## src/rtl/jk_cmd_sequencer.sv

```systemverilog
// -----------------------------------------------------------------------------
// jk_cmd_sequencer
//
// Upstream stimulus stage for a JK flip-flop. It buffers JK opcodes in a small
// FIFO. Each opcode has a repeat count. When start is seen, the sequencer
// replays the queue cycle-accurately onto registered j/k outputs. These
// outputs connect directly to the flip-flop's J and K inputs.
//
// Opcode encoding {j,k}: 00 hold, 01 reset, 10 set, 11 toggle.
//
// Optional feature: define JK_SEQ_ABORT_EN to add the `abort` input.
//   - When aborted mid-replay, the next cycle drives one 01 (reset) pulse.
//   - The FIFO is flushed and the FSM returns to IDLE without a done pulse.
//   - In IDLE, abort only flushes the FIFO.
//
// Ports:
//   clk         rising-edge clock
//   rst         synchronous active-high reset
//   cmd_valid   command offered this cycle
//   cmd_ready   FIFO can accept (registered, high while level < DEPTH)
//   cmd_op      {j,k} opcode of the offered command
//   cmd_rep     opcode is driven for cmd_rep+1 cycles
//   start       begin replay (honoured only in IDLE with a non-empty FIFO)
//   abort       (JK_SEQ_ABORT_EN only) cancel replay / flush queue
//   busy        high while in FETCH or DRIVE
//   done        one-cycle pulse when the queue has drained
//   fifo_level  number of stored entries
//   j, k        registered J/K drive
//
// Timing notes:
//   j/k and done are registered one cycle behind the state that produces
//   them. The first opcode therefore appears two cycles after start is
//   sampled. Back-to-back commands are separated by one 00 (hold) cycle,
//   which comes from the FETCH slot. The done pulse coincides with the 00
//   cycle that follows the last driven opcode.
// -----------------------------------------------------------------------------
module jk_cmd_sequencer #(
  parameter int DEPTH = 4,
  parameter int CNT_W = 4,
  parameter int LVL_W = 3
) (
  input  logic             clk,
  input  logic             rst,
  input  logic             cmd_valid,
  output logic             cmd_ready,
  input  logic [1:0]       cmd_op,
  input  logic [CNT_W-1:0] cmd_rep,
  input  logic             start,
`ifdef JK_SEQ_ABORT_EN
  input  logic             abort,
`endif
  output logic             busy,
  output logic             done,
  output logic [LVL_W-1:0] fifo_level,
  output logic             j,
  output logic             k
);

  localparam int PTR_W = (DEPTH > 1) ? $clog2(DEPTH) : 1;
  localparam int ENT_W = 2 + CNT_W;
  localparam logic [LVL_W-1:0] LVL_FULL = LVL_W'(DEPTH);
  localparam logic [LVL_W-1:0] LVL_ZERO = LVL_W'(0);
  localparam logic [CNT_W-1:0] CNT_ZERO = CNT_W'(0);
  localparam logic [CNT_W-1:0] CNT_ONE  = CNT_W'(1);
  localparam logic [PTR_W-1:0] PTR_ZERO = PTR_W'(0);
  localparam logic [PTR_W-1:0] PTR_ONE  = PTR_W'(1);

  typedef enum logic [1:0] {
    ST_IDLE  = 2'd0,
    ST_FETCH = 2'd1,
    ST_DRIVE = 2'd2,
    ST_DONE  = 2'd3
  } state_t;

  // FIFO storage and bookkeeping
  logic [ENT_W-1:0] mem_r [DEPTH];
  logic [PTR_W-1:0] wr_ptr_r;
  logic [PTR_W-1:0] rd_ptr_r;
  logic [LVL_W-1:0] level_r;
  logic             ready_r;

  // Sequencer state
  state_t           state_r;
  logic [1:0]       op_r;
  logic [CNT_W-1:0] cnt_r;
  logic             j_r;
  logic             k_r;
  logic             busy_r;
  logic             done_r;

  // Combinational helpers
  logic             abort_s;
  logic             push_s;
  logic             pop_s;
  logic [ENT_W-1:0] head_s;
  logic [LVL_W-1:0] level_next_s;

`ifdef JK_SEQ_ABORT_EN
  assign abort_s = abort;
`else
  assign abort_s = 1'b0;
`endif

  assign cmd_ready  = ready_r;
  assign fifo_level = level_r;
  assign busy       = busy_r;
  assign done       = done_r;
  assign j          = j_r;
  assign k          = k_r;

  // Push/pop qualification and the level after this edge (abort flushes to zero)
  always_comb begin
    push_s       = cmd_valid && ready_r && !abort_s;
    pop_s        = (state_r == ST_FETCH) && (level_r != LVL_ZERO) && !abort_s;
    head_s       = mem_r[rd_ptr_r];
    level_next_s = level_r;
    if (abort_s) begin
      level_next_s = LVL_ZERO;
    end else begin
      case ({push_s, pop_s})
        2'b10:   level_next_s = level_r + LVL_W'(1);
        2'b01:   level_next_s = level_r - LVL_W'(1);
        default: level_next_s = level_r;
      endcase
    end
  end

  // Command FIFO: storage, wrapping pointers, level and registered ready
  always_ff @(posedge clk) begin
    if (rst) begin
      wr_ptr_r <= PTR_ZERO;
      rd_ptr_r <= PTR_ZERO;
      level_r  <= LVL_ZERO;
      ready_r  <= 1'b1;
      for (int i = 0; i < DEPTH; i++) begin
        mem_r[i] <= {ENT_W{1'b0}};
      end
    end else if (abort_s) begin
      wr_ptr_r <= PTR_ZERO;
      rd_ptr_r <= PTR_ZERO;
      level_r  <= LVL_ZERO;
      ready_r  <= 1'b1;
    end else begin
      if (push_s) begin
        mem_r[wr_ptr_r] <= {cmd_op, cmd_rep};
        wr_ptr_r        <= wr_ptr_r + PTR_ONE;
      end
      if (pop_s) begin
        rd_ptr_r <= rd_ptr_r + PTR_ONE;
      end
      level_r <= level_next_s;
      ready_r <= (level_next_s != LVL_FULL);
    end
  end

  // Replay FSM with registered j/k, busy and done
  always_ff @(posedge clk) begin
    if (rst) begin
      state_r <= ST_IDLE;
      op_r    <= 2'b00;
      cnt_r   <= CNT_ZERO;
      j_r     <= 1'b0;
      k_r     <= 1'b0;
      busy_r  <= 1'b0;
      done_r  <= 1'b0;
    end else if (abort_s && (state_r != ST_IDLE)) begin
      // A single reset pulse leaves the flip-flop in a known state after a cancelled replay
      state_r <= ST_IDLE;
      op_r    <= 2'b00;
      cnt_r   <= CNT_ZERO;
      j_r     <= 1'b0;
      k_r     <= 1'b1;
      busy_r  <= 1'b0;
      done_r  <= 1'b0;
    end else begin
      // Outputs trail the state by one cycle, so FETCH and DONE show as 00
      j_r    <= (state_r == ST_DRIVE) ? op_r[1] : 1'b0;
      k_r    <= (state_r == ST_DRIVE) ? op_r[0] : 1'b0;
      done_r <= (state_r == ST_DONE);
      case (state_r)
        ST_IDLE: begin
          if (start && (level_r != LVL_ZERO) && !abort_s) begin
            state_r <= ST_FETCH;
            busy_r  <= 1'b1;
          end else begin
            state_r <= ST_IDLE;
            busy_r  <= 1'b0;
          end
        end
        ST_FETCH: begin
          op_r    <= head_s[ENT_W-1 -: 2];
          cnt_r   <= head_s[CNT_W-1:0];
          state_r <= ST_DRIVE;
          busy_r  <= 1'b1;
        end
        ST_DRIVE: begin
          if (cnt_r == CNT_ZERO) begin
            // A push landing on this same edge still counts toward continuing
            if (level_next_s != LVL_ZERO) begin
              state_r <= ST_FETCH;
              busy_r  <= 1'b1;
            end else begin
              state_r <= ST_DONE;
              busy_r  <= 1'b0;
            end
          end else begin
            cnt_r   <= cnt_r - CNT_ONE;
            state_r <= ST_DRIVE;
            busy_r  <= 1'b1;
          end
        end
        ST_DONE: begin
          state_r <= ST_IDLE;
          busy_r  <= 1'b0;
        end
        default: begin
          state_r <= ST_IDLE;
          busy_r  <= 1'b0;
        end
      endcase
    end
  end

endmodule

```

## config.mk

```make
export PLATFORM = asap7
export DESIGN_NAME = jk_cmd_sequencer
export DESIGN_NICKNAME = d
export VERILOG_FILES = /design/src/rtl/jk_cmd_sequencer.sv
export SDC_FILE = /design/constraint.sdc
export NUM_CORES = 1
export LEC_CHECK = 0
export ABC_AREA = 1
export BUFFER_PORTS_ARGS = -buffer_cell BUFx2_ASAP7_75t_R
export CAP_MARGIN = 10
export CELL_PAD_IN_SITES_DETAIL_PLACEMENT = 1
export CELL_PAD_IN_SITES_GLOBAL_PLACEMENT = 1
export CORE_MARGIN = 1
export CORE_UTILIZATION = 45
export CORNER = TC
export DETAILED_ROUTE_END_ITERATION = 7
export PLACE_DENSITY = 0.78
export SLEW_MARGIN = 25
export SYNTH_ARGS = -nofsm -noshare
export SYNTH_HDL_FRONTEND = slang
export SYNTH_SLANG_ARGS = --single-unit
```

## constraint.sdc

```tcl
# times in ps, capacitances in fF
create_clock -name clk -period 440 [get_ports clk]
set_input_delay 66 -clock clk [delete_from_list [all_inputs] [get_ports clk]]
set_output_delay 66 -clock clk [all_outputs]
set_load 0.5 [all_outputs]
```

# --- After elaboration in Yosys (flattened, before gate mapping) ---
# Memory sizes are Yosys's and may differ from the RTL's. A register that Yosys moved wholly into a read port is not among the register bits.
# Cells that the tools add are included.
word_totals:
  mem_count: 1
  reg_bits: 20
  input_bits: 10
  word_cells: 57
  mem_bits_rw: 24
  output_inout_bits: 8
memory_table:
  columns: ["memory", "depth", "word_bits", "rd", "rd_clocked_by_memory_dff", "write_ports", "line", "rtl"]
  rows:
  - ["mem_r", 4, 6, 1, 1, 4, "76", "logic [ENT_W-1:0] mem_r [DEPTH];"]
classes:
  n_mux: 21
  n_reduce_logical: 11
  n_eq_ne: 7
  add_sub_neg: 5
  bitwise: 1
ops:
  columns: ["operator", "count"]
  rows:
  - ["2-to-1 mux 1 bit", 10]
  - ["2-to-1 mux 2 bit", 5]
  - ["case mux 2 bit (4 select lines)", 1]
  - ["case mux 4 bit (2 select lines)", 1]
  - ["== test 2 bit (second input constant)", 3]
  - ["2-to-1 mux 6 bit", 1]
  - ["case mux 3 bit (2 select lines)", 1]
  - ["nonzero test 3 bit", 2]
  - ["OR reduction 6 bit", 1]
  - ["adder 2 x 1 -> 2 bit (second input constant)", 2]
  - ["== test 2 x 1 -> 1 bit (second input constant)", 2]
  - ["logical NOT 4 bit", 1]
  - ["2-to-1 mux 4 bit", 1]
  - ["case mux 1 bit (4 select lines)", 1]
  - ["subtractor 4 x 1 -> 4 bit (second input constant)", 1]
  - ["adder 3 x 1 -> 3 bit (second input constant)", 1]
  - ["logical AND 1 bit", 3]
  - ["!= test 3 bit (second input constant)", 1]
  - ["subtractor 3 x 1 -> 3 bit (second input constant)", 1]
  - ["logical NOT 2 bit", 1]
  - ["!= test 2 bit (second input constant)", 1]
  - ["AND reduction 2 bit", 1]
  - ["nonzero test 2 bit", 1]
  - ["OR reduction 2 bit", 1]
  - ["inverter 1 bit", 1]

# --- Logic depth before layout (Yosys ltp) ---
# Gate-level depths: netlist of run 1.
depth:
  word_depth: 8
  depth_mapped: 12
  mapped_depth_nobuf: 12

# --- Least setup slack after synthesis of run 1 ---
# OpenSTA, ideal clock, no wires.
synth_path:
  path_type: "register -> register"
  startpoint: "reg state_r[1]"
  endpoint: "reg state_r[1]"
  slack_ps: 120.8
  period_less_slack_ps: 319.2
  stages_incl_launch_ff: 13
  setup_ps: 21.5
  path_buffers: 0
  arrival_ps: 297.7
  required_ps: 418.5
  path_cell_list: "DFFHQNx1 INVx3 NOR2x2 NAND3x2 FAx1 INVx1 OAI21x1 INVx1 OAI21x1 NAND2x2 NAND2x2 AND2x2 OAI21x1"
synth_between:
  elab_chain_len: 8
  elab_cells_between_ends: 12
  cone_classes: "5 x eq/ne; 4 x mux; 3 x reduce/logical"
synth_lines:
  columns: ["item", "line", "rtl"]
  rows:
  - ["from (decl)", "83", "state_t state_r;"]
  - ["from (signal assigned)", "159", "state_r <= ST_IDLE;"]
  - ["from (signal assigned)", "168", "state_r <= ST_IDLE;"]
  - ["from (signal assigned)", "183", "state_r <= ST_FETCH;"]
  - ["== test 2 x 1 -> 1 bit", "114, 180", null]
  - ["logical AND 1 bit", "114", "pop_s = (state_r == ST_FETCH) && (level_r != LVL_ZERO) && !abort_s;"]
  - ["== test 2 x 1 -> 1 bit / == test 2 bit (equally long branches)", "120", "case ({push_s, pop_s})"]
  - ["case mux 3 bit (2 select lines)", "120", null]
  - ["nonzero test 3 bit", "199", "if (level_next_s != LVL_ZERO) begin"]
  - ["2-to-1 mux 2 bit", "199", null]
  - ["2-to-1 mux 2 bit", "197", "if (cnt_r == CNT_ZERO) begin"]
  - ["case mux 2 bit (4 select lines) (*)", "180", "case (state_r)"]
# Every way passes the cells marked *; elsewhere a longest branch is shown, timed or not.
# A chain may end at the register's enable or synchronous reset.

# --- Worst setup path in the final report of run 1 ---
# Ends and elaborated chain as after synthesis.

==> results.cfg, run 1 <==
[run_status]
outcome = finished clean

[routing]
post_drt_wl_per_cell_um = 1.76
drtPass1Iterations = 2
drtIter0Drc = 19
vias = 2016
vias_per_cell = 6.30
drc = 0
ant_nets = 0
routed_wl_um = 562

[synthesis]
synth_cell_types = 26
netlist_area_um2 = 31.0
syn-instance-count = 239
synth_warnings = 1
mappedNetlistNets = 250
yosysSeqAreaShare = 0.432
synth_seq_cells = 46
synth.avg_cell_area_um2 = 0.130

[flow_run]
maxCapViolCount = 0

[worst_setup_path]
reg2reg_depth = 12
cpMaxStageDelayCell = DFFHQNx1
endpoint_kind = register
cp-start-kind = register
path_common_cell = OAI21x1
cpPeakStageDelay_ps = 73
critPathRequiredTime_ps = 486
cp_cell_sequence = INVx3 -> NOR2x2 -> NAND3x2 -> FAx1 -> INVx1 -> OAI21x1 -> INVx1 -> OAI21x1 -> NAND2x2 -> NAND2x2 -> AND2x2 -> OAI21x1
crit_cells = 12
critPathBufInv = 3
arrival_ps = 386
crit_type = reg -> reg
worstPathMaxFanout = 8
cpLargestDelayFamily = simple AND/OR/NAND/NOR gates

[power]
power.total_mw = 0.263
p_per_area_nw_per_um2 = 7660
leakage_nw = 27.9
peakVddDrop_mv = 1.42

[sta]
finClkSkew_ps = 5.90
setup_viol = 0
rsz0062_at_grt = no
fin_crit_sh = 0.773
fin_tns_setup_ps = 0
relSlewSlack = 0.705
period_minus_slack_ps = 340
setup_ws_ps = 99.8
hold_viol_final = 0
worstMarginPinSlew_ps = 94.4
drv_slew = 0
whs_ps = 27.7
fmax_ghz = 2.94

[floorplan]
start_util = 0.464
die_area_um2 = 106
die_x_um = 10.3
io_pins = 18
core_um2 = 66.9
die-height_um = 10.3
num_rows = 30

[layout]
stdcell_count = 320
drive_gt1_frac = 0.196
fin_util = 0.514
layout_common_cells = DFFHQNx1 (46), INVx1 (43), AO21x1 (31), BUFx2 (22), NOR2x1 (14)
syn_to_final_growth_pct = 10.8
num_antenna_cells = 0
fin_area_um2 = 34.4
final_common_cell = DFFHQNx1
nets = 270

[clock_tree]
clock_path_buffers = 2
htree_levels = 2
clkSlewWorstSetupHoldPaths_ps = 43
cts_resized = 0
clock_sinks = 46
clock_latency_ps = 56
cts-buffers-inserted = 5
cts_hold_buf = 0
cts_tree = built
clockRootBuffer = BUFx2
postCtsSetupRepairBufs = 0

[place]
placed_cells = 312
gp_congestion = 0.544
pre_cts_ws_ps = 102
port_buffers = 17
dpl.hpwl_um = 420
post_dp_cell_area_um2 = 33.7

[global_routing]
m2_usage = 0.160
grt_remaining_overflow = 0
grt_pass1_wl_um = 924
grt.busiest_layer = M2
gr-usage-m4 = 0.0146
grt_max_degree = 15
use_m3 = 0.133
grt_pass1_vias = 1989
gr-usage-all-layers = 0.0678

[worst_hold_path]
hold_depth = 2
worst_hold_path_type = in -> reg
[worst paths after layout]
path	from	endpoint	slack, ps
setup reg to reg	state_r[1]$_SDFF_PP0_	state_r[1]$_SDFF_PP0_	100
hold reg to reg	op_r[0]$_SDFFE_PP0P_	k$_SDFF_PP0_	57
hold / removal	cmd_rep[2]	mem_r[0][2]$_SDFFCE_PN0P_	28
setup / recovery	state_r[1]$_SDFF_PP0_	state_r[1]$_SDFF_PP0_	100
[cells in the mapped netlist, drive strengths merged]
cell | number | area (um^2)
AND3 | 13 | 1.14
NAND3 | 5 | 0.933
NAND2 | 17 | 1.78
OA21 | 5 | 0.510
OR3 | 3 | 0.262
AO22 | 11 | 1.44
AO32 | 12 | 1.40
OR2 | 1 | 0.0875
AOI211 | 4 | 0.700
FA | 1 | 0.204
AO21 | 31 | 2.71
AND4 | 2 | 0.204
AND2 | 4 | 0.350
NOR2 | 17 | 1.66
OAI21 | 8 | 0.933
BUF | 5 | 0.365
OA211 | 1 | 0.117
DFFHQN | 46 | 13.4
INV | 48 | 2.23
AOI21 | 5 | 0.583
[layer usage]
metal | wire [um] | vias up
M2 | 246 | 1102
M5 | 14 | 0
M3 | 272 | 54
M7 | 0 | -
M4 | 28 | 18
M6 | 0 | 0
M1 | - | 842
[layout make-up]
type / instances / area (um^2)
fill: 462 / 32.6
multi-input combinational: 140 / 15.0
sequential: 46 / 13.4
inverter: 48 / 2.23
tap: 60 / 1.75
timing repair buffer: 18 / 1.33
clock buffer: 6 / 0.481
clock inverter: 2 / 0.146
[registers in the layout (all words and copies together), names as in the netlist, 2 cells and up, named ones only]
| name | count |
|---|---|
| op_r | 2 |
| cnt_r | 4 |
| rd_ptr_r | 2 |
| wr_ptr_r | 2 |
| state_r | 2 |
| mem_r | 24 |
| fifo_level | 3 |
[cells by family after synthesis]
| family | share of synthesized area |
|---|---|
| adder cells (fa/ha/maj) | 0.00658 |
| buffers and inverters | 0.0836 |
| flip-flops | 0.432 |
| AND/OR/NAND/NOR | 0.207 |
| AO/OA/AOI/OAI | 0.271 |
[where the power goes]
| part | internal [mW] | total, mW | leakage [nW] | switching (mW) |
|---|---|---|---|---|
| registers | 0.136 | 0.144 | 10.2 | 0.00771 |
| logic | 0.0252 | 0.0611 | 17.1 | 0.0359 |
| clock network | 0.0177 | 0.0580 | 0.631 | 0.0404 |
Power figures use the tool's default switching activity.
==> run 2, diff against run 1 <==
--- a/config.mk
+++ b/config.mk
@@ -11,7 +11,7 @@
 export CELL_PAD_IN_SITES_DETAIL_PLACEMENT = 1
 export CELL_PAD_IN_SITES_GLOBAL_PLACEMENT = 1
 export CORE_MARGIN = 1
-export CORE_UTILIZATION = 45
+export CORE_UTILIZATION = 43
 export CORNER = TC
 export DETAILED_ROUTE_END_ITERATION = 7
 export PLACE_DENSITY = 0.78
==> constraint.sdc (replaced) <==
# times in ps, capacitances in fF
create_clock -name clk -period 290 [get_ports clk]
set_input_delay 43.5 -clock clk [delete_from_list [all_inputs] [get_ports clk]]
set_output_delay 43.5 -clock clk [all_outputs]
set_load 0.5 [all_outputs]
==> results.cfg, run 2 (synthesis gave the netlist of run 1 again) <==
[floorplan]
io_pins = 18
num_rows = 31
core_um2 = 70.5
die_x_um = 10.5
start_util = 0.440
die-height_um = 10.5
die_area_um2 = 110

[routing]
drtPass1Iterations = 4
post_drt_wl_per_cell_um = 1.70
drc = 0
vias_per_cell = 6.25
ant_nets = 0
drtIter0Drc = 31
routed_wl_um = 578
vias = 2132

[global_routing]
grt_max_degree = 16
gr-usage-all-layers = 0.0681
grt_pass1_wl_um = 972
grt_pass1_vias = 2110
grt_remaining_overflow = 0

[sta]
finClkSkew_ps = 6.00
worstMarginPinSlew_ps = 74.2
fin_crit_sh = 0.999
relSlewSlack = 0.768
hold_viol_final = 0
drv_slew = 0
period_minus_slack_ps = 290
rsz0062_at_grt = yes
setup_viol = 0
fmax_ghz = 3.45

[power]
leakage_nw = 32.6
intPower_mw = 0.341
p_clk_frac = 0.323
pwr-share-seq = 0.455
comb_power_share = 0.222
p_per_area_nw_per_um2 = 12900
sw_frac_of_total = 0.284
power.total_mw = 0.477
power_switching_mw = 0.135
peakVddDrop_mv = 3.57

[layout]
drive_gt1_frac = 0.258
final_common_cell = DFFHQNx1
fillers = 484
nets = 289
num_antenna_cells = 0
largest_register = mem_r
final-seq-area_um2 = 13.4
syn_to_final_growth_pct = 19.2
largest_reg_flops = 24
layout_common_cells = DFFHQNx1 (45), INVx1 (43), AO21x1 (31), BUFx2 (22), BUFx3 (19)
stdcell_count = 341
multi_input_area_um2 = 15.1

[place]
dpl.hpwl_um = 438
port_buffers = 17
gp_congestion = 0.498
placed_cells = 331

[clock_tree]
clock_path_buffers = 2
clock_sinks = 46
cts-buffers-inserted = 5
cts_tree = built
clkSlewWorstSetupHoldPaths_ps = 47
clock_latency_ps = 58
clockRootBuffer = BUFx2
htree_levels = 2

[worst_setup_path]
critPathRequiredTime_ps = 337
arrival_ps = 337
crit_type = reg -> reg
cp-start-kind = register
worstPathMaxFanout = 2
endpoint_kind = register

[worst_hold_path]
worst_hold_path_type = in -> reg

[flow_run]
maxCapViolCount = 0

[run_status]
outcome = finished clean
==> run 2: what timing repair did <==
| item | in CTS | in global routing |
|---|---|---|
| setup endpoints to repair | 2 | 2 |
| setup buffers | 1 | 1 |
| pin swaps | 0 | 6 |
| hold buffers | 0 | 0 |
| resized for setup | 1 | 0 |
==> run 2: routing by layer <==
layer	share of wire	global-route usage	vias to the layer above	wire (um)
M6	0	0	0	0
M3	0.52	0.148	85	299
M1	-	-	879	-
M4	0.064	0.0180	18	37
M2	0.39	0.146	1150	226
M7	0	0	-	0
M5	0.024	0.0164	0	14
==> run 2: layout make-up <==
| type | count | share of cell area |
|---|---|---|
| tap | 62 | 0.0489 |
| sequential | 46 | 0.363 |
| inverter | 48 | 0.0603 |
| clock inverter | 1 | 0.00197 |
| clock buffer | 7 | 0.0335 |
| timing repair buffer | 37 | 0.0824 |
| multi-input combinational | 140 | 0.410 |
==> run 2: worst max-delay path: stages (launching register included) <==
cell      delay, ps
DFFHQNx1         68
INVx3            15
NOR2x2           15
NAND3x2          22
FAx1             24
INVx1            23
OAI21x1          19
INVx1            15
OAI21x1          14
NAND2x2          17
NAND2x2          11
AND2x2           21
OAI21x1          11
==> run 2: path summary, 6_finish.rpt <==
check	startpoint	end	slack [ps]	depth (start not counted)
setup / recovery	state_r[1]$_SDFF_PP0_	state_r[1]$_SDFF_PP0_	0.2	12
hold / removal	cmd_rep[0]	mem_r[0][0]$_SDFFCE_PN0P_	3	2
setup reg to reg	state_r[1]$_SDFF_PP0_	state_r[1]$_SDFF_PP0_	0.2	12
hold reg to reg	op_r[0]$_SDFFE_PP0P_	k$_SDFF_PP0_	57	1
==> run 2: power groups by stage <==
| stage | clock network, mW | registers (mW) | logic, mW |
|---|---|---|---|
| finish | 0.154 | 0.217 | 0.106 |
| global route | 0.160 | 0.218 | 0.112 |
| CTS | 0.154 | 0.217 | 0.105 |
| detailed placement | 0 | 0.225 | 0.104 |
| global placement | 0 | 0.225 | 0.103 |
| floorplan | 0 | 0.226 | 0.0800 |
==> run 2: per-stage QoR <==
stage | hold slack [ps] | cell area (um^2) | util | setup TNS, ps | setup WS [ps]
2_1_floorplan | 52.6 | 31.0 | - | -64.6 | -29.1
3_3_place_gp | 58.9 | 35.3 | 0.501 | 0 | 7.98
3_5_place_dp | 58.4 | 35.3 | 0.501 | 0 | 1.04
4_1_cts | 3.29 | 36.8 | 0.522 | -3.65 | -2.22
5_1_grt | 0.419 | 37.0 | 0.524 | -40.5 | -13.9
6_report | 3.37 | 37.0 | 0.524 | 0 | 0.223
==> run 3, diff against run 2 <==
--- a/config.mk
+++ b/config.mk
@@ -11,7 +11,7 @@
 export CELL_PAD_IN_SITES_DETAIL_PLACEMENT = 1
 export CELL_PAD_IN_SITES_GLOBAL_PLACEMENT = 1
 export CORE_MARGIN = 1
-export CORE_UTILIZATION = 43
+export CORE_UTILIZATION = 45
 export CORNER = TC
 export DETAILED_ROUTE_END_ITERATION = 7
 export PLACE_DENSITY = 0.78
==> constraint.sdc (replaced) <==
# times in ps, capacitances in fF
create_clock -name clk -period 270 [get_ports clk]
set_input_delay 40.5 -clock clk [delete_from_list [all_inputs] [get_ports clk]]
set_output_delay 40.5 -clock clk [all_outputs]
set_load 0.5 [all_outputs]
==> results.cfg, run 3 (synthesis gave the netlist of run 1 again) <==
[place]
gp_congestion = 0.526
port_buffers = 17
placed_cells = 336
post_dp_cell_area_um2 = 35.9
dpl.hpwl_um = 458

[layout]
largest_reg_flops = 24
syn_to_final_growth_pct = 18.8
largest_register = mem_r
layout_common_cells = DFFHQNx1 (45), INVx1 (43), AO21x1 (31), BUFx3 (27), BUFx2 (25)
final_common_cell = DFFHQNx1
num_antenna_cells = 0
drive_gt1_frac = 0.279
fin_area_um2 = 36.9
stdcell_count = 347
nets = 297

[floorplan]
core_um2 = 66.9
die-height_um = 10.3
num_rows = 30
start_util = 0.464
io_pins = 18
die_area_um2 = 106
die_x_um = 10.3

[global_routing]
gr-usage-all-layers = 0.0728
grt_pass1_wl_um = 989
grt_remaining_overflow = 0
grt_pass1_vias = 2161
grt_max_degree = 14

[worst_setup_path]
reg2reg_from = state_r[1]$_SDFF_PP0_
r2r-end = state_r[1]$_SDFF_PP0_
cp-start-kind = register
reg2reg_depth = 12
critPathRequiredTime_ps = 315
cpMaxStageDelayCell = DFFHQNx1
endpoint_kind = register
crit_type = reg -> reg
path_common_cell = OAI21x1
worstPathMaxFanout = 2
cp_cell_sequence = INVx3 -> NOR2x2 -> NAND3x2 -> FAx1 -> INVx1 -> OAI21x1 -> INVx1 -> OAI21x1 -> NAND2x2 -> NAND2x2 -> AND2x2 -> OAI21x1
reg2reg_slack_ps = -16
startpoint = state_r[1]$_SDFF_PP0_
arrival_ps = 330
cpPeakStageDelay_ps = 67

[worst_hold_path]
worstHoldStart = cmd_rep[1]
hold_depth = 2
min_to = mem_r[0][1]$_SDFFCE_PN0P_
worst_hold_path_type = in -> reg

[power]
p_clk_frac = 0.213
peakVddDrop_mv = 2.63
intPower_mw = 0.309
p_per_area_nw_per_um2 = 12100
leakage_nw = 32.4
comb_power_share = 0.267
sw_frac_of_total = 0.309
pwr-share-seq = 0.519
power_switching_mw = 0.138

[sta]
period_minus_slack_ps = 286
rsz0062_at_grt = yes
fin_tns_setup_ps = -30.7
setup_ws_ps = -15.6
drv_slew = 0
fmax_ghz = 3.50
relSlewSlack = 0.767
fin_crit_sh = 1.06
finClkSkew_ps = 5.69
worstMarginPinSlew_ps = 74.7
setup_viol = 3
hold_viol_final = 0

[routing]
drtPass1Iterations = 2
drtIter0Drc = 49
post_drt_wl_per_cell_um = 1.75
ant_nets = 0
drc = 0
vias = 2190
routed_wl_um = 606
vias_per_cell = 6.31

[clock_tree]
htree_levels = 2
clock_path_buffers = 2
cts-buffers-inserted = 5
clock_latency_ps = 56
cts_tree = built
clockRootBuffer = BUFx2
clock_sinks = 46
clkSlewWorstSetupHoldPaths_ps = 41

[run_status]
violations = setup timing
outcome = finished with violations

[flow_run]
maxCapViolCount = 0
==> run 3: changes by cell type in the layout (fill, tap and decap cells not counted) <==
cell,before,now
BUFx4f,0,1
BUFx3,19,27
INVx3,3,2
BUFx6f,1,0
BUFx2,22,25
BUFx24,2,0
==> run 3: how the worst max path moves through the flow <==
stage | to | slack, ps | cells after the start
after floorplan | state_r[1]$_SDFF_PP0_ | -49 | 12
after global placement | state_r[1]$_SDFF_PP0_ | -12 | 12
after detailed placement | state_r[1]$_SDFF_PP0_ | -16 | 12
after CTS | busy$_SDFF_PP0_ | -17 | 11
after global routing | state_r[1]$_SDFF_PP0_ | -29 | 12
final | state_r[1]$_SDFF_PP0_ | -16 | 12
==> run 3: worst max-delay path: cells and delay by family (launching register included) <==
| kind | cells | cell delay, ps |
|---|---|---|
| compound gates | 3 | 44 |
| fa+ha+maj | 1 | 24 |
| buf+inv | 3 | 52 |
| flops | 1 | 67 |
| simple gates | 5 | 88 |
==> run 3: cell type report <==
type,instances,area [um^2]
clock buffers,8,0.627
fillers,484,30.1
inverters,48,2.23
multi-input cells,140,15.1
flip-flops and latches,46,13.4
well taps,60,1.75
repair buffers,45,3.67
==> run 3: power by group through the flow <==
stage,clock network [mW],logic (mW),registers (mW)
2_1_floorplan,0,0.0858,0.242
3_3_place_gp,0,0.117,0.241
3_5_place_dp,0,0.119,0.241
4_1_cts,0.0965,0.119,0.232
5_1_grt,0.102,0.126,0.233
6_report,0.0953,0.120,0.232
==> run 3: per-stage QoR <==
step	utilization	power [mW]	worst slack, ps	hold slack [ps]
2_1_floorplan	-	0.328	-49.1	49.6
3_3_place_gp	0.536	0.358	-11.8	60.7
3_5_place_dp	0.536	0.360	-16.3	60.6
4_1_cts	0.548	0.448	-16.8	2.97
5_1_grt	0.551	0.461	-28.8	0.210
6_report	0.551	0.447	-15.6	4.45
==> run 3: routing by layer <==
metal / GRT usage / share of wire / vias up / routed length [um]
M1: - / - / 895 / -
M2: 0.161 / 0.40 / 1194 / 244
M3: 0.148 / 0.50 / 83 / 304
M4: 0.0210 / 0.068 / 18 / 41
M5: 0.0218 / 0.026 / 0 / 16
M6: 0 / 0 / 0 / 0
M7: 0 / 0 / - / 0
==> run 3: timing repair <==
item                                    4_1_cts  5_1_grt
endpoints found under the setup margin        3        4
endpoints found under the hold margin         0        1
gates resized for setup                       1        0
setup buffers                                 1        1
hold buffers                                  0        1
pin swaps                                     4        2
